[src/rtl/agg_sched_pkg.sv]
// agg_sched_pkg
// Shared definitions for the aggregating priority scheduler:
//   - default parameter constants used by agg_scheduler and agg_sched_select
//   - the grant FSM state type (IDLE = no offer, OFFER = grant register valid)
package agg_sched_pkg;

    localparam int unsigned DEF_REQ_CNT    = 5;
    localparam int unsigned DEF_KEY_WIDTH  = 6;
    localparam int unsigned DEF_DATA_WIDTH = 16;
    localparam int unsigned DEF_AGE_WIDTH  = 4;

    typedef enum logic {
        IDLE  = 1'b0,
        OFFER = 1'b1
    } sched_state_e;

endpackage

[src/rtl/agg_sched_select.sv]
// agg_sched_select
// Combinational winner selection for agg_scheduler, built as a binary min-tree.
// Ports:
//   vld     in  REQ_CNT            slot valid (eligible) bits
//   key     in  REQ_CNT*KEY_WIDTH  slot keys, slot i at [i*KEY_WIDTH +: KEY_WIDTH]
//   sat     in  REQ_CNT            slot age saturated (beats every unsaturated slot)
//   any_vld out 1                  at least one slot is eligible
//   sel_idx out $clog2(REQ_CNT)    index of the winning slot
//   sel_key out KEY_WIDTH          key of the winning slot
// Ordering: saturated before unsaturated, then smaller key, then lower index.
module agg_sched_select
    import agg_sched_pkg::*;
#(
    parameter int unsigned REQ_CNT   = DEF_REQ_CNT,
    parameter int unsigned KEY_WIDTH = DEF_KEY_WIDTH,
    localparam int unsigned IDX_W    = $clog2(REQ_CNT)
) (
    input  logic [REQ_CNT-1:0]           vld,
    input  logic [REQ_CNT*KEY_WIDTH-1:0] key,
    input  logic [REQ_CNT-1:0]           sat,
    output logic                         any_vld,
    output logic [IDX_W-1:0]             sel_idx,
    output logic [KEY_WIDTH-1:0]         sel_key
);

    // Leaves padded up to a power of two; padding leaves are never valid.
    localparam int unsigned LEAVES = 1 << IDX_W;

    // Heap-style numbering: node n has children 2n and 2n+1, root is node 1,
    // leaf i sits at LEAVES+i. Node 0 is unused.
    logic                 node_vld [2*LEAVES];
    logic                 node_sat [2*LEAVES];
    logic [KEY_WIDTH-1:0] node_key [2*LEAVES];
    logic [IDX_W-1:0]     node_idx [2*LEAVES];
    logic                 take_r;

    // The left child always covers lower indices than the right one, so the
    // right child only wins when it is strictly better; that yields the
    // lowest-index tie break without comparing indices.
    always_comb begin
        take_r = 1'b0;
        for (int n = 0; n < 2 * LEAVES; n++) begin
            node_vld[n] = 1'b0;
            node_sat[n] = 1'b0;
            node_key[n] = '0;
            node_idx[n] = '0;
        end
        for (int i = 0; i < REQ_CNT; i++) begin
            node_vld[LEAVES+i] = vld[i];
            node_sat[LEAVES+i] = sat[i];
            node_key[LEAVES+i] = key[i*KEY_WIDTH +: KEY_WIDTH];
            node_idx[LEAVES+i] = IDX_W'(i);
        end
        for (int n = LEAVES - 1; n >= 1; n--) begin
            take_r = node_vld[2*n+1] &&
                     (!node_vld[2*n] ||
                      (node_sat[2*n+1] && !node_sat[2*n]) ||
                      ((node_sat[2*n+1] == node_sat[2*n]) &&
                       (node_key[2*n+1] < node_key[2*n])));
            if (take_r) begin
                node_vld[n] = node_vld[2*n+1];
                node_sat[n] = node_sat[2*n+1];
                node_key[n] = node_key[2*n+1];
                node_idx[n] = node_idx[2*n+1];
            end else begin
                node_vld[n] = node_vld[2*n];
                node_sat[n] = node_sat[2*n];
                node_key[n] = node_key[2*n];
                node_idx[n] = node_idx[2*n];
            end
        end
        any_vld = node_vld[1];
        sel_idx = node_idx[1];
        sel_key = node_key[1];
    end

endmodule

[src/rtl/agg_scheduler.sv]
// agg_scheduler
// Per-requester slot store feeding a single grant register. Each cycle the
// valid slot with the smallest key is moved into the grant register whenever
// the register is empty or being accepted.
// Ports:
//   clk        in   1                   rising-edge clock
//   rst        in   1                   asynchronous active-high reset
//   flush      in   1                   synchronous clear of slots and grant register
//   req_vld    in   REQ_CNT             per-requester request valid
//   req_key    in   REQ_CNT*KEY_WIDTH   per-requester key (smaller = higher priority)
//   req_data   in   REQ_CNT*DATA_WIDTH  per-requester payload
//   req_rdy    out  REQ_CNT             slot i is free
//   gnt_vld    out  1                   grant offer valid
//   gnt_rdy    in   1                   consumer accepts the offer
//   gnt_id     out  $clog2(REQ_CNT)     winning requester index
//   gnt_key    out  KEY_WIDTH           winner's key
//   gnt_data   out  DATA_WIDTH          winner's payload
//   occupancy  out  $clog2(REQ_CNT+1)   valid slots, not counting the grant register
// Build option: define SCHED_AGING_EN to add per-slot age counters; a slot whose
// counter saturates beats every unsaturated slot.
module agg_scheduler
    import agg_sched_pkg::*;
#(
    parameter int unsigned REQ_CNT    = DEF_REQ_CNT,
    parameter int unsigned KEY_WIDTH  = DEF_KEY_WIDTH,
    parameter int unsigned DATA_WIDTH = DEF_DATA_WIDTH,
    parameter int unsigned AGE_WIDTH  = DEF_AGE_WIDTH,
    localparam int unsigned IDX_W     = $clog2(REQ_CNT),
    localparam int unsigned OCC_W     = $clog2(REQ_CNT + 1)
) (
    input  logic                          clk,
    input  logic                          rst,
    input  logic                          flush,
    input  logic [REQ_CNT-1:0]            req_vld,
    input  logic [REQ_CNT*KEY_WIDTH-1:0]  req_key,
    input  logic [REQ_CNT*DATA_WIDTH-1:0] req_data,
    output logic [REQ_CNT-1:0]            req_rdy,
    output logic                          gnt_vld,
    input  logic                          gnt_rdy,
    output logic [IDX_W-1:0]              gnt_id,
    output logic [KEY_WIDTH-1:0]          gnt_key,
    output logic [DATA_WIDTH-1:0]         gnt_data,
    output logic [OCC_W-1:0]              occupancy
);

    sched_state_e            state_q, state_d;
    logic [REQ_CNT-1:0]      slot_vld_q, slot_vld_d;
    logic [KEY_WIDTH-1:0]    slot_key_q  [REQ_CNT];
    logic [KEY_WIDTH-1:0]    slot_key_d  [REQ_CNT];
    logic [DATA_WIDTH-1:0]   slot_data_q [REQ_CNT];
    logic [DATA_WIDTH-1:0]   slot_data_d [REQ_CNT];
    logic [IDX_W-1:0]        gnt_id_q, gnt_id_d;
    logic [KEY_WIDTH-1:0]    gnt_key_q, gnt_key_d;
    logic [DATA_WIDTH-1:0]   gnt_data_q, gnt_data_d;
    logic [OCC_W-1:0]        occ_q, occ_d;

    logic [REQ_CNT-1:0]           cap;
    logic [REQ_CNT-1:0]           load_hit;
    logic [REQ_CNT-1:0]           slot_sat;
    logic [REQ_CNT*KEY_WIDTH-1:0] slot_key_flat;
    logic                         any_vld;
    logic                         load;
    logic [IDX_W-1:0]             sel_idx;
    logic [KEY_WIDTH-1:0]         sel_key;
    logic [DATA_WIDTH-1:0]        sel_data;
    logic [OCC_W-1:0]             cap_cnt;

    assign req_rdy   = ~slot_vld_q & {REQ_CNT{~flush}};
    assign cap       = req_vld & req_rdy;
    assign gnt_vld   = (state_q == OFFER);
    assign gnt_id    = gnt_id_q;
    assign gnt_key   = gnt_key_q;
    assign gnt_data  = gnt_data_q;
    assign occupancy = occ_q;

    // Only registered slots are offered to the tree, so a request captured on
    // the same edge as a load cannot take part in it.
    always_comb begin
        slot_key_flat = '0;
        for (int i = 0; i < REQ_CNT; i++) begin
            slot_key_flat[i*KEY_WIDTH +: KEY_WIDTH] = slot_key_q[i];
        end
    end

    agg_sched_select #(
        .REQ_CNT   (REQ_CNT),
        .KEY_WIDTH (KEY_WIDTH)
    ) u_select (
        .vld     (slot_vld_q),
        .key     (slot_key_flat),
        .sat     (slot_sat),
        .any_vld (any_vld),
        .sel_idx (sel_idx),
        .sel_key (sel_key)
    );

    assign load = any_vld && ((state_q == IDLE) || gnt_rdy) && !flush;

    always_comb begin
        sel_data = '0;
        load_hit = '0;
        cap_cnt  = '0;
        for (int i = 0; i < REQ_CNT; i++) begin
            if (sel_idx == IDX_W'(i)) begin
                sel_data    = slot_data_q[i];
                load_hit[i] = load;
            end
            cap_cnt = cap_cnt + OCC_W'(cap[i]);
        end
    end

`ifdef SCHED_AGING_EN
    logic [AGE_WIDTH-1:0] age_q [REQ_CNT];
    logic [AGE_WIDTH-1:0] age_d [REQ_CNT];

    // Age restarts whenever the slot is (re)filled, emptied or flushed, and
    // otherwise counts waiting cycles up to all-ones.
    always_comb begin
        for (int i = 0; i < REQ_CNT; i++) begin
            age_d[i]    = age_q[i];
            slot_sat[i] = slot_vld_q[i] && (&age_q[i]);
            if (flush || cap[i] || load_hit[i] || !slot_vld_q[i]) begin
                age_d[i] = '0;
            end else if (!(&age_q[i])) begin
                age_d[i] = age_q[i] + AGE_WIDTH'(1);
            end
        end
    end

    always_ff @(posedge clk or posedge rst) begin
        if (rst) begin
            for (int i = 0; i < REQ_CNT; i++) begin
                age_q[i] <= '0;
            end
        end else begin
            for (int i = 0; i < REQ_CNT; i++) begin
                age_q[i] <= age_d[i];
            end
        end
    end
`else
    // No age counters: nothing is ever preferred over plain min-key order.
    // A zero-width age could not count, so that case also degenerates to
    // every slot sharing one group.
    assign slot_sat = {REQ_CNT{AGE_WIDTH == 0}};
`endif

    // Slot store: capture and load can never hit the same slot (capture needs
    // the slot empty, load needs it full), so their order here is irrelevant.
    always_comb begin
        slot_vld_d = slot_vld_q;
        for (int i = 0; i < REQ_CNT; i++) begin
            slot_key_d[i]  = slot_key_q[i];
            slot_data_d[i] = slot_data_q[i];
            if (flush) begin
                slot_vld_d[i] = 1'b0;
            end else if (cap[i]) begin
                slot_vld_d[i]  = 1'b1;
                slot_key_d[i]  = req_key[i*KEY_WIDTH +: KEY_WIDTH];
                slot_data_d[i] = req_data[i*DATA_WIDTH +: DATA_WIDTH];
            end else if (load_hit[i]) begin
                slot_vld_d[i] = 1'b0;
            end
        end
    end

    // Grant register and FSM. The register only changes on a load or flush,
    // which keeps the offer stable while it is being back-pressured.
    always_comb begin
        state_d    = state_q;
        gnt_id_d   = gnt_id_q;
        gnt_key_d  = gnt_key_q;
        gnt_data_d = gnt_data_q;
        occ_d      = occ_q + cap_cnt - OCC_W'(load);
        if (load) begin
            gnt_id_d   = sel_idx;
            gnt_key_d  = sel_key;
            gnt_data_d = sel_data;
        end
        case (state_q)
            IDLE: begin
                if (load) begin
                    state_d = OFFER;
                end
            end
            OFFER: begin
                if (gnt_rdy && !load) begin
                    state_d = IDLE;
                end
            end
            default: state_d = IDLE;
        endcase
        if (flush) begin
            state_d    = IDLE;
            gnt_id_d   = '0;
            gnt_key_d  = '0;
            gnt_data_d = '0;
            occ_d      = '0;
        end
    end

    always_ff @(posedge clk or posedge rst) begin
        if (rst) begin
            state_q    <= IDLE;
            slot_vld_q <= '0;
            gnt_id_q   <= '0;
            gnt_key_q  <= '0;
            gnt_data_q <= '0;
            occ_q      <= '0;
            for (int i = 0; i < REQ_CNT; i++) begin
                slot_key_q[i]  <= '0;
                slot_data_q[i] <= '0;
            end
        end else begin
            state_q    <= state_d;
            slot_vld_q <= slot_vld_d;
            gnt_id_q   <= gnt_id_d;
            gnt_key_q  <= gnt_key_d;
            gnt_data_q <= gnt_data_d;
            occ_q      <= occ_d;
            for (int i = 0; i < REQ_CNT; i++) begin
                slot_key_q[i]  <= slot_key_d[i];
                slot_data_q[i] <= slot_data_d[i];
            end
        end
    end

endmodule
[config.mk]
export PLATFORM = asap7
export DESIGN_NAME = agg_scheduler
export DESIGN_NICKNAME = d
export VERILOG_FILES = /design/src/rtl/agg_sched_pkg.sv /design/src/rtl/agg_sched_select.sv /design/src/rtl/agg_scheduler.sv
export SDC_FILE = /design/constraint.sdc
export NUM_CORES = 1
export LEC_CHECK = 0
export BUFFER_PORTS_ARGS = -buffer_cell BUFx2_ASAP7_75t_R
export CAP_MARGIN = 10
export CELL_PAD_IN_SITES_DETAIL_PLACEMENT = 1
export CELL_PAD_IN_SITES_GLOBAL_PLACEMENT = 1
export CORE_MARGIN = 0.5
export CORE_UTILIZATION = 50
export CORNER = BC
export CTS_BUF_LIST = BUFx4_ASAP7_75t_R BUFx8_ASAP7_75t_R BUFx16f_ASAP7_75t_R
export DETAILED_ROUTE_END_ITERATION = 6
export PLACE_DENSITY = 0.95
export SLEW_MARGIN = 20
export SYNTH_ARGS = -nofsm -noshare
export SYNTH_HDL_FRONTEND = slang
export SYNTH_SLANG_ARGS = --single-unit
[constraint.sdc]
# times in ps, capacitances in fF
create_clock -name clk -period 854 [get_ports clk]
set_input_delay 128.1 -clock clk [delete_from_list [all_inputs] [get_ports clk]]
set_output_delay 128.1 -clock clk [all_outputs]
set_load 2 [all_outputs]
### After elaboration in Yosys (flattened, before gate mapping)

Index checks and enable logic that the tools add are counted.

* output and inout bits: 34
* flip-flop bits (word level): 144
* logic and storage cells: 117
* input bits: 119

* multiplexer cells: 48
* reduce and logical (&&, ||, !) cells: 30
* add/sub/neg operators: 6
* equality and inequality tests: 4
* magnitude comparators: 4
* bitwise logic cells: 5

Operators with widths (count)
* $mux 16: 7
* $mux 6: 6
* $mux 1: 29
* $lt 6x6->1: 4
* $reduce_bool 3->1: 5
* $mux 3: 4
* $and 5x5->5: 2
* $reduce_and 2->1: 5
* $logic_and 1x1->1: 7
* $add 3x1->3: 2
* $eq 3x2->1 const B: 2
* $logic_not 1->1: 6
* $logic_or 1x1->1: 5
* $not 5->5: 1
* $add 2x1->3: 1
* $add 3x3->3: 1
* $eq 3x1->1 const B: 1
* $eq 3x3->1 const B: 1
* $logic_not 3->1: 1
* $sub 3x1->3: 1
* $add 1x1->2: 1
* $mux 2: 1
* $not 1->1: 2
* $pmux 1 s2: 1
* $reduce_bool 2->1: 1

### Longest topological paths before layout

Gate-level depths: netlist of run 1.

* depth in word-level cells: 20
* gate-level depth with buffers: 17
* mapped depth without buffers: 14

### Cells and area by module

Synthesis of run 1 repeated with hierarchy kept, for this count alone.

* cells, all modules: 875
* area, all modules: 122.676 µm²

By module, submodules not included
* agg_scheduler: times used 1, area an instance 102.716 µm², cells each 687
* agg_sched_select: times used 1, area an instance 19.960 µm², cells each 188

### Least setup slack after synthesis of run 1

OpenSTA, ideal clock, no wires.

* path kind: input port to flip-flop
* from: in flush
* to: reg occ_q[2] (netlist: occupancy[2])
* buffers on the path: 2
* slack: 366.9 ps
* stages: 14
* required time: 839.4 ps
* library setup time: 14.6 ps
* arrival time: 472.4 ps
* path through: BUFx2 > INVx1 > AND2x2 > NAND2x1 > BUFx2 > XOR2x2 > FAx1 > INVx1 > FAx1 > OR2x2 > FAx1 > XOR2x2 > XNOR2x2 > AND2x2

* longest elaborated chain between the ends: 10
* elaborated cells between the ends (all ways): 12
* those cells by class: 6 x add/sub; 1 x mux; 3 x bitwise; 2 x reduce/logical

RTL lines
* start, declared: line agg_scheduler.sv:33 `input logic flush,`
* $not 1->1 (no line)
* $and 5x5->5: line agg_scheduler.sv:68 `assign req_rdy = ~slot_vld_q & {REQ_CNT{~flush}};`
* named net req_rdy[0]: line agg_scheduler.sv:37 `output logic [REQ_CNT-1:0] req_rdy,`
* $and 5x5->5: line agg_scheduler.sv:69 `assign cap = req_vld & req_rdy;`
* $add 1x1->2: line agg_scheduler.sv:108 `cap_cnt = cap_cnt + OCC_W'(cap[i]);`
* $add 2x1->3: line agg_scheduler.sv:108
* $add 3x1->3 (2 in series): line agg_scheduler.sv:108
* $add 3x3->3: line agg_scheduler.sv:174 `occ_d = occ_q + cap_cnt - OCC_W'(load);`
* $sub 3x1->3: line agg_scheduler.sv:174
* $mux 3: line agg_scheduler.sv:193 `if (flush) begin`
* named net occ_d[2]: line agg_scheduler.sv:55 `logic [OCC_W-1:0] occ_q, occ_d;`
* end signal, assigned: line agg_scheduler.sv:209 `occ_q <= '0;`
* end signal, assigned: line agg_scheduler.sv:220 `occ_q <= occ_d;`
* end, declared: line agg_scheduler.sv:55

The timed path passes the listed nets, and every way through them passes these cells.
A chain may end at the register's enable or synchronous reset.

### Worst setup path in the final report of run 1

* from: reg slot_vld_q[3]
* to: reg occ_q[2] (netlist: occupancy[2])

* longest elaborated chain between the ends: 14
* elaborated cells between the ends (all ways): 23
* those cells by class: 4 x add/sub; 2 x order compare; 6 x mux; 3 x bitwise; 8 x reduce/logical

RTL lines
* start, declared: line agg_scheduler.sv:47 `logic [REQ_CNT-1:0] slot_vld_q, slot_vld_d;`
* start signal, assigned: line agg_scheduler.sv:216 `slot_vld_q <= slot_vld_d;`
* $logic_and 1x1->1: line agg_sched_select.sv:55 `take_r = node_vld[2*n+1] &&`
* $mux 6: line agg_sched_select.sv:60 `if (take_r) begin`
* $lt 6x6->1: line agg_sched_select.sv:59 `(node_key[2*n+1] < node_key[2*n])));`
* $logic_or 1x1->1: line agg_sched_select.sv:57 `(node_sat[2*n+1] && !node_sat[2*n]) ||`
* $logic_and 1x1->1: line agg_sched_select.sv:55
* $mux 6 / $mux 1 (equally long branches): line agg_sched_select.sv:60
* $lt 6x6->1 / $logic_not 1->1 (equally long branches): line agg_sched_select.sv:59, agg_sched_select.sv:56
* $logic_or 1x1->1: line agg_sched_select.sv:57
* $logic_and 1x1->1: line agg_sched_select.sv:55
* $mux 1: line agg_sched_select.sv:60
* $logic_and 1x1->1 (2 in series): line agg_scheduler.sv:97 `assign load = any_vld && ((state_q == IDLE) || gnt_rdy) && !flush;`
* $sub 3x1->3 (*): line agg_scheduler.sv:174
* $mux 3 (*): line agg_scheduler.sv:193
* named net occ_d[2]: line agg_scheduler.sv:55

The timed path passes the listed nets; every way through them passes the cells marked *.

==> results of run 1 <==
-- sequential cells by signal, indices dropped and copies added (netlist names) --
register and count:
slot_data_q 80, slot_key_flat 30, gnt_data 16, gnt_key 6, slot_vld_q 5, gnt_id 3, occupancy 3, gnt_vld 1
-- per-stage QoR --
step           instance area [um2]  hold slack, ps  worst slack [ps]  util (%)
3_5_place_dp                   138            39.0               295      58.1
4_1_cts                        146            39.3               336      61.6
3_3_place_gp                   138            38.2               309      58.1
2_1_floorplan                  126            37.0               367         -
6_report                       146            39.1               326      61.6
5_1_grt                        146            40.8               314      61.6
-- layout make-up --
| class | instances | area share [%] |
|---|---|---|
| Tie cell | 144 | 4.31 |
| Sequential cell | 144 | 37.4 |
| Tap cell | 114 | 2.28 |
| Multi-Input combinational cell | 547 | 40.2 |
| Timing Repair Buffer | 159 | 8.01 |
| Clock inverter | 15 | 2.15 |
| Inverter | 69 | 2.10 |
| Clock buffer | 17 | 3.58 |
-- cell families after synthesis --
| group | Yosys count | share of synthesized area [%] |
|---|---|---|
| fa+ha+maj | 9 | 1.17 |
| simple gates | 217 | 16.8 |
| other cells | 1 | 0.0366 |
| buf+inv | 112 | 5.29 |
| xor+xnor | 10 | 1.34 |
| compound gates | 311 | 29.7 |
| flops | 144 | 45.6 |
-- synthesized netlist by cell type (7+ instances only) --
library cell / n / share of area [%]
BUFx2: 40 / 2.4
AND3x1: 14 / 1.0
AO221x1: 24 / 2.9
OA22x2: 20 / 2.4
OA21x2: 126 / 11
INVx1: 68 / 2.5
NOR3x1: 15 / 2.0
DFFASRHQNx1: 144 / 46
NOR2x1: 20 / 1.5
AND2x2: 39 / 2.9
NAND2x1: 104 / 7.6
OA211x2: 29 / 2.8
AOI22x1: 7 / 0.85
OR3x1: 11 / 0.80
OR2x2: 11 / 0.80
AO21x1: 57 / 4.2
AO22x1: 10 / 1.1
-- final timing paths --
kind | endpoint | slack (ps) | cells after the start
max in group asynchronous | slot_key_flat[2] | 629 | 3
setup reg to reg | occupancy[2] | 326 | 13
setup / recovery | occupancy[2] | 326 | 13
hold / removal | gnt_id[2] | 39 | 1
min in group asynchronous | slot_data_q[33] | 73 | 2
hold reg to reg | gnt_id[2] | 39 | 1
-- per-layer routing --
metal / up-vias / wire length, um
M1: 3230 / -
M2: 5248 / 1010
M3: 719 / 1700
M4: 109 / 317
M5: 0 / 86
M6: 0 / 0
M7: - / 0
-- worst max-delay path, stage by stage, from the launching register on --
cell and delay (ps):
DFFASRHQNx1 69, NAND2x1 49, NOR2x1 23, AND2x2 19
OR3x1 72, XOR2x2 45, FAx1 46, INVx1 13
FAx1 50, OR2x2 29, FAx1 20, XOR2x2 31
XNOR2x2 20, AND2x2 14
-- power by group --
group / switching [uW] / total (uW) / internal (uW)
clock: 142 / 341 / 199
sequential: 56.3 / 381 / 325
combinational: 269 / 535 / 266
total: 467 / 1260 / 789
==> results by group, run 1 <==
Outcome
  • Status: finished, final reports clean

Cells and area
  • Fin cells: 1,209
  • Footprint of the multi-input gates: slightly below 60 um2
  • Most common cell after layout, fill and taps aside: BUFx2
  • Reg area: 54.6 um2
  • Ratio of cells with drive above 1 in the final layout: 40.4%
  • Area grow syn2layout: 22.0%
  • Antenna diodes: 0
  • Layout fillers: 1,690
  • Commonest cells after routing, fill and taps aside: 152 x BUFx2, 144 x DFFASRHQNx1, 144 x TIEHIx1
  • Final net count: roughly 1,200

Floorplan
  • Initial cell density of the core: between 50% and 60%
  • Row Count: 57
  • Die outline height: 16.5 um
  • Die W: 16.5 um
  • Core area: 237 um2
  • I/O pin count: around 150
  • Die area: 271 um2

Yosys
  • Asr flop ratio synth: 100%
  • Synth warn: 1
  • Sequential share of the synthesized area: between 40 and 50%
  • Distinct cells, synth: 38
  • Netlist Area Pre-Place: 120 um2
  • Mean Syn Cell Area: 0.149 um2
  • Synth Flop Type: DFFASRHQNx1
  • Synthesized instance count: 804
  • Synth Register Bits: between 100 and 150

Routing
  • Residual DRC: 0
  • DR iter-0 viols: 243
  • DRT Pass-1 Iters: 4
  • WL/cell: 2.57 um
  • DRT Wirelength: slightly above 3000 um
  • Vias: between 9,000 and 10,000
  • Vias/cell: 7.70
  • Final ANT Viol Nets: 0

Placement
  • GP Congestion: slightly below 0.6
  • DP HPWL: 2160 um
  • Cell total after placement: ~1,200
  • PortBufs: 152

Timing
  • RSZ-0062 raised after global routing: no
  • Rel. slew slack: a little over a third
  • Fmax: 1890 MHz
  • Setup violators final: 0
  • Skew final: ~6.4 ps
  • Worst slew pin tran: 205 ps
  • Final setup TNS: 0 ps
  • Min Tclk post-route: approximately 530 ps
  • Max Slew Vio Count: 0
  • Final hold vios: 0
  • Final Cycle Share: 61.8%

Clock network
  • Root buffer cell: BUFx4
  • Reg clk slew, reported paths: 12 ps
  • Post-CTS Setup Inserts: 0
  • Hold-fix buffers, CTS: 0
  • H-Tree Depth: 4
  • TritonCTS Sinks: 144
  • CTS tree: built
  • Clock Latency Late Sink: 81 ps
  • Post_cts resized: 0
  • Num CTS Buffers: 17
  • Max clock buf depth: 2

Critical path
  • Critical Path End Type: register
  • Critical Path AT: 589 ps
  • Crit path max fanout: 26
  • Critical Path RT: 915 ps
  • R2R Path Start: slot_vld_q[3]
  • Setup CP Type: reg -> reg
  • Setup crit start kind: register
  • Worst Setup SP: slot_vld_q[3]

Global route
  • Gr busiest metal: M3
  • M4 usage: 3.09%
  • GRT M3 Usage: a little under a third
  • Grt ovf: 0
  • First-pass GRT wire length: 4800 um
  • GRT Total Usage: between 10 and 15%
  • Largest net degree at the start of global routing: 76
  • Number of global-route vias before repair: 8,894
  • Routing usage on M2: 31.5%

Pwr
  • Worst VDD drop: roughly 4000 uV
  • Power Density: 8600 nW/um2
  • Total power: 1260 uW
  • Pleak: 0.0706 uW

Min path
  • HP Start: gnt_id[2]
  • Hold Path Class: reg -> reg

Flow run
  • Max cap viols: 0
Note: power is estimated with default switching activity, not from simulation.
==> inputs of run 2 (changes only) <==
Settings changed: CORE_UTILIZATION 50 to 42, PLACE_DENSITY 0.95 to 0.9.
Clock period 854 ps to 470 ps, I/O delays scaled along.
==> results by group, run 2 (synthesis results as in run 1) <==
Clock network
  • CTS tree: built
  • Root buffer cell: BUFx4
  • Num CTS Buffers: 17 (unchanged)
  • H-Tree Depth: 4 (unchanged)
  • Reg clk slew, reported paths: 11 ps (about the same)
  • Post-CTS Setup Inserts: 0 (unchanged)
  • TritonCTS Sinks: 144 (unchanged)
  • Clock Latency Late Sink: 80 ps (about the same)
  • Max clock buf depth: 2 (unchanged)

Floorplan
  • Die outline height: 17.9 um (+8.6%)
  • Row Count: 62 (+8.8%)
  • Die area: 320 um2 (+18%)
  • I/O pin count: 153 (unchanged)
  • Die W: 17.9 um (+8.6%)
  • Initial cell density of the core: 42.6% (-8.0 points)
  • Core area: 281 um2 (+19%)

Timing
  • Fmax: 2180 MHz (+15%)
  • RSZ-0062 raised after global routing: no
  • Final setup TNS: 0 ps (unchanged)
  • Max Slew Vio Count: 0 (unchanged)
  • Worst slew pin tran: 138 ps (-67.7 ps)
  • Final hold vios: 0 (unchanged)
  • Rel. slew slack: 57.0% (+21 points)
  • Final Cycle Share: 97.5% (+36 points)
  • Setup violators final: 0 (unchanged)
  • Min Tclk post-route: 458 ps (-69.3 ps)
  • Skew final: 6.43 ps (+0.00841 ps)
  • Hold WS: 3.30 ps (-35.8 ps)
  • Worst setup margin: 11.6 ps (-315 ps)

Flow run
  • Max cap viols: 0 (unchanged)

Min path
  • Hold Path Class: in -> async

Cells and area
  • Ratio of cells with drive above 1 in the final layout: 41.2% (+0.84 points)
  • Layout fillers: 1,879 (+11%)
  • Flip-flop count of the largest register after layout: 80 (unchanged)
  • Area grow syn2layout: 22.5%
  • Antenna diodes: 0 (unchanged)
  • Fin cells: 1,233 (+2.0%)
  • Commonest cells after routing, fill and taps aside: 156 x BUFx2, 144 x DFFASRHQNx1, 144 x TIEHIx1
  • Most common cell after layout, fill and taps aside: BUFx2
  • Most flops, register: slot_data_q
  • Final net count: 1,218 (+1.2%)

Critical path
  • Crit path max fanout: 23 (-12%)
  • Critical Path AT: 521 ps (-68 ps)
  • Critical Path RT: 533 ps (-383 ps)
  • Critical Path End Type: register
  • Setup crit start kind: register
  • Setup CP Type: reg -> reg

Routing
  • Vias/cell: 7.31 (-5.1%)
  • DRT Wirelength: 2930 um (-5.8%)
  • Vias: 9,011 (-3.2%)
  • DR iter-0 viols: 219 (-9.9%)
  • WL/cell: 2.38 um (-7.6%)
  • DRT Pass-1 Iters: 4 (unchanged)
  • Residual DRC: 0 (unchanged)
  • Final ANT Viol Nets: 0 (unchanged)

Outcome
  • Status: finished, final reports clean

Pwr
  • Worst VDD drop: 5140 uV (+30%)
  • Pleak: 0.0716 uW (+1.5%)
  • Power Density: 15,400 nW/um2 (+79%)

Placement
  • Cell total after placement: 1,196 (+1.6%)
  • Placement Setup Slack: 19.2 ps (-276 ps)
  • GP Congestion: 0.630 (+6.6%)
  • DP HPWL: 2170 um (+0.58%)
  • PortBufs: 152 (unchanged)

Global route
  • GRT Total Usage: 11.3% (-3.0 points)
  • Number of global-route vias before repair: 8,616 (-3.1%)
  • Grt ovf: 0 (unchanged)
  • Largest net degree at the start of global routing: 84 (+11%)
  • First-pass GRT wire length: 4520 um (-5.8%)
-- run 2: stage by stage --
step	total power [uW]	util (%)	instance area, um2
after detailed placement	1660	49.4	139
after global placement	1650	49.4	139
after CTS	2260	51.9	146
final	2260	52.1	147
after floorplan	1500	-	126
after global routing	2320	52.1	147
-- run 2: cell type report --
class / count / area [um2] / area share [%]
tap: 124 / 3.62 / 2.47
clock buffer: 18 / 5.41 / 3.69
tie: 144 / 6.30 / 4.30
sequential: 144 / 54.6 / 37.3
clock inverter: 14 / 1.71 / 1.16
timing repair buffer: 173 / 13.2 / 8.98
multi-input combinational: 547 / 58.7 / 40.1
inverter: 69 / 3.06 / 2.09
-- run 2: timing repair --
item	CTS	global route
resized for setup	0	1
endpoints found under the hold margin	1	3
hold buffers	1	3
endpoints found under the setup margin	0	4
-- run 2: routing by layer --
| layer | part of all wire [%] | routed length (um) | GRT usage (%) | up-vias |
|---|---|---|---|---|
| M1 | - | - | - | 3258 |
| M2 | 35 | 1040 | 25.5 | 5084 |
| M3 | 53 | 1540 | 23.8 | 554 |
| M4 | 8.5 | 249 | 2.54 | 111 |
| M5 | 3.2 | 93 | 3.06 | 2 |
| M6 | 0 | 0 | 0 | 2 |
| M7 | 0.10 | 3 | 0 | - |
-- run 2: final timing paths --
check | start | slack, ps | endpoint | cells past startpoint
setup / recovery | slot_key_flat[16] | 12 | gnt_data[1] | 15
hold / removal | rst | 3 | slot_data_q[68] | 2
setup reg to reg | slot_key_flat[16] | 12 | gnt_data[1] | 15
hold reg to reg | gnt_data[10] | 39 | gnt_data[10] | 1
max in group asynchronous | rst | 373 | slot_vld_q[4] | 3
min in group clk | req_data[20] | 3 | slot_data_q[52] | 2
-- run 2: critical path, stage by stage, from the launching register on --
cell and delay (ps):
DFFASRHQNx1 57, XOR2x2 26, AO221x1 26, AOI21x1 19, AO21x2 22, AOI211x1 25
OA221x2 38, OA31x2 26, AOI22x1 28, OA21x2 28, XNOR2x2 23, AND4x1 28
AOI211x1 18, BUFx6f 22, NOR3x1 17, AO221x1 19
-- run 2: power breakdown --
group | switching (uW) | internal (uW)
Sequential | 99.1 | 590
Combinational | 482 | 489
Clock | 234 | 362
Total | 815 | 1440
==> inputs of run 3 (changes only) <==
Settings changed: ABC_AREA set to 1, MAX_ROUTING_LAYER set to M5.
==> results by group, run 3 <==
Critical path
  • Crit path max fanout: 7 (-70%)
  • Critical Path AT: 550 ps (+29 ps)
  • Slowest cell on the critical path: DFFASRHQNx1
  • CP most frequent cell: AOI21x1
  • Setup crit start kind: register
  • Critical Path RT: 533 ps (about the same)
  • Cell family with most CP delay: compound AO/OA/AOI/OAI gates
  • CP bufs+invs: 7 (+6)
  • Max stage delay on crit path: 51 ps (-6 ps)
  • Setup CP Type: reg -> reg
  • Critical Path End Type: register

Floorplan
  • Die area: 337 um2 (+5.4%)
  • Initial cell density of the core: 42.3% (-0.21 points)
  • Die W: 18.4 um (+2.6%)
  • Core area: 299 um2 (+6.2%)
  • Row Count: 64 (+3.2%)
  • I/O pin count: 153 (unchanged)
  • Die outline height: 18.4 um (+2.6%)

Flow run
  • Max cap viols: 0 (unchanged)

Routing
  • Vias: 10,300 (+15%)
  • DR iter-0 viols: 224 (+2.3%)
  • Final ANT Viol Nets: 0 (unchanged)
  • WL/cell: 2.47 um (+4.0%)
  • Residual DRC: 0 (unchanged)
  • DRT Wirelength: 3660 um (+25%)
  • Vias/cell: 6.96 (-4.7%)
  • DRT Pass-1 Iters: 4 (unchanged)

Timing
  • RSZ-0062 raised after global routing: yes
  • Setup violators final: 24 (+24)
  • Min Tclk post-route: 487 ps (+28.7 ps)
  • Rel. slew slack: 52.0% (-5.0 points)
  • Worst setup margin: -17.1 ps (-28.7 ps)
  • Skew final: 7.66 ps (+1.23 ps)
  • Final Cycle Share: 104% (+6.1 points)
  • Final setup TNS: -254 ps (-254 ps)
  • Worst slew pin tran: 154 ps (+15.9 ps)
  • Max Slew Vio Count: 0 (unchanged)
  • Final hold vios: 0 (unchanged)
  • Fmax: 2050 MHz (-5.9%)

Pwr
  • Pleak: 0.0833 uW (+16%)
  • Power Density: 14,300 nW/um2 (-6.9%)
  • Total power: 2360 uW (+4.5%)
  • Worst VDD drop: 5730 uV (+11%)

Cells and area
  • Flip-flop count of the largest register after layout: 80 (unchanged)
  • Fin cells: 1,482 (+20%)
  • Layout fillers: 2,109 (+12%)
  • Commonest cells after routing, fill and taps aside: 178 x BUFx2, 144 x DFFASRHQNx1, 144 x TIEHIx1
  • Final net count: 1,464 (+20%)
  • Ratio of cells with drive above 1 in the final layout: 30.0% (-11 points)
  • Area grow syn2layout: 30.2%
  • Antenna diodes: 0 (unchanged)
  • Most flops, register: slot_data_q
  • Most common cell after layout, fill and taps aside: BUFx2

Clock network
  • Clock Latency Late Sink: 83 ps (+3 ps)
  • Num CTS Buffers: 17 (unchanged)
  • H-Tree Depth: 4 (unchanged)
  • Max clock buf depth: 2 (unchanged)
  • TritonCTS Sinks: 144 (unchanged)
  • Reg clk slew, reported paths: 12 ps (about the same)
  • Root buffer cell: BUFx4
  • CTS tree: built

Yosys
  • Synth warn: 1 (unchanged)
  • Synth area leader: DFFASRHQNx1
  • Synth Flop Type: DFFASRHQNx1
  • Most common cell in the netlist: DFFASRHQNx1
  • Mean Syn Cell Area: 0.134 um2 (-10%)
  • Distinct cells, synth: 33 (-13%)
  • Synth top area share: 43.2% (-2.5 points)
  • Asr flop ratio synth: 100% (unchanged)
  • Sequential share of the synthesized area: 43.2% (-2.5 points)
  • Synth top cells by count: 144 x DFFASRHQNx1, 128 x NOR2x1, 127 x AO21x1, 117 x INVx1, 116 x NAND2x1
  • Area contributors post-synth: DFFASRHQNx1 43%, NOR2x1 8.9%, AO21x1 8.8%, NAND2x1 8.0%, OAI21x1 7.0%
  • Synth Register Bits: 144 (unchanged)
  • Netlist Area Pre-Place: 126 um2 (+5.7%)
  • Synthesized instance count: 945 (+18%)

Min path
  • Hold Path Class: in -> reg

Placement
  • DP HPWL: 2460 um (+14%)
  • PortBufs: 152 (unchanged)
  • GP Congestion: 0.671 (+6.4%)
  • Cell total after placement: 1,368 (+14%)

Global route
  • First-pass GRT wire length: 5080 um (+12%)
  • Number of global-route vias before repair: 9,516 (+10%)
  • Largest net degree at the start of global routing: 47 (-44%)
  • GRT Total Usage: 15.8% (+4.5 points)
  • Grt ovf: 0 (unchanged)

Outcome
  • Status: complete, but fails checks
  • Failing checks: negative setup slack
[run 3: cell types whose count changed in the layout (fill, tap and decap cells not counted), sizes merged, moves of 55 or more]
cell,before,now
AO21,59,127
BUF,191,298
INV,81,136
NOR2,20,131
OA21,126,20
OAI21,6,76
[run 3: power breakdown]
| part | total, uW | switching [uW] | internal [uW] |
|---|---|---|---|
| registers | 649 | 99.3 | 550 |
| clock network | 607 | 242 | 365 |
| logic | 1100 | 633 | 469 |
[run 3: metrics by stage]
step / area [um2] / setup slack (ps) / hold slack, ps / util (%)
CTS: 158 / 0.200 / 0.0724 / 52.9
finish: 165 / -17.1 / 0.0186 / 55.1
global route: 165 / -27.5 / -1.74 / 55.1
global placement: 148 / -3.86 / 39.8 / 49.5
floorplan: 133 / 14.9 / 37.9 / -
detailed placement: 148 / -15.1 / 40.3 / 49.7
[run 3: worst reg2reg max path: cells and delay by family, from the launching register on]
family / cells / stage delay (ps)
buf+inv: 7 / 119
compound gates: 11 / 154
flops: 1 / 51
simple gates: 11 / 145
[run 3: metal layers]
layer | vias to the layer above | GRT usage, % | share of wire (%) | wire length (um)
M1 | 3681 | - | - | -
M2 | 5753 | 27.1 | 33 | 1220
M3 | 746 | 26.0 | 53 | 1920
M4 | 140 | 2.42 | 10 | 379
M5 | 0 | 3.38 | 3.7 | 136
M6 | 0 | - | 0 | 0
M7 | - | - | 0 | 0
[run 3: logic make-up after synthesis]
kind of cell    share of synthesized area, %
simple gates                            24.0
compound gates                          23.7
buf+inv                                 7.58
flops                                   43.2
xor+xnor                                1.04
fa+ha+maj                              0.484
other cells                           0.0346
[run 3: timing repair]
item / CTS / global route
resized for setup: 5 / 41
gates cloned: 0 / 3
pin swaps: 7 / 56
hold endpoints to repair: 11 / 15
setup buffers: 16 / 38
hold buffers: 11 / 15
setup endpoints to repair: 24 / 25
[run 3: area by class of cell]
type | count | area (um2) | share of cell area, %
clock buffer | 18 | 5.41 | 3.29
clock inverter | 13 | 1.91 | 1.16
inverter | 126 | 5.79 | 3.52
multi-input combinational | 629 | 63.7 | 38.7
sequential | 144 | 54.6 | 33.2
tap | 128 | 3.73 | 2.27
tie | 144 | 6.30 | 3.83
timing repair buffer | 280 | 23.2 | 14.1
[run 3: path summary, 6_finish.rpt]
path | startpoint | slack [ps] | to | cells past startpoint
setup / recovery | slot_key_flat[9] | -17 | gnt_data[7] | 29
max in group asynchronous | rst | 388 | slot_vld_q[2] | 4
hold reg to reg | gnt_data[12] | 41 | gnt_data[12] | 1
min in group asynchronous | rst | 2 | slot_data_q[0] | 3
hold / removal | req_data[74] | 0.02 | slot_data_q[10] | 2
setup reg to reg | slot_key_flat[9] | -17 | gnt_data[7] | 29
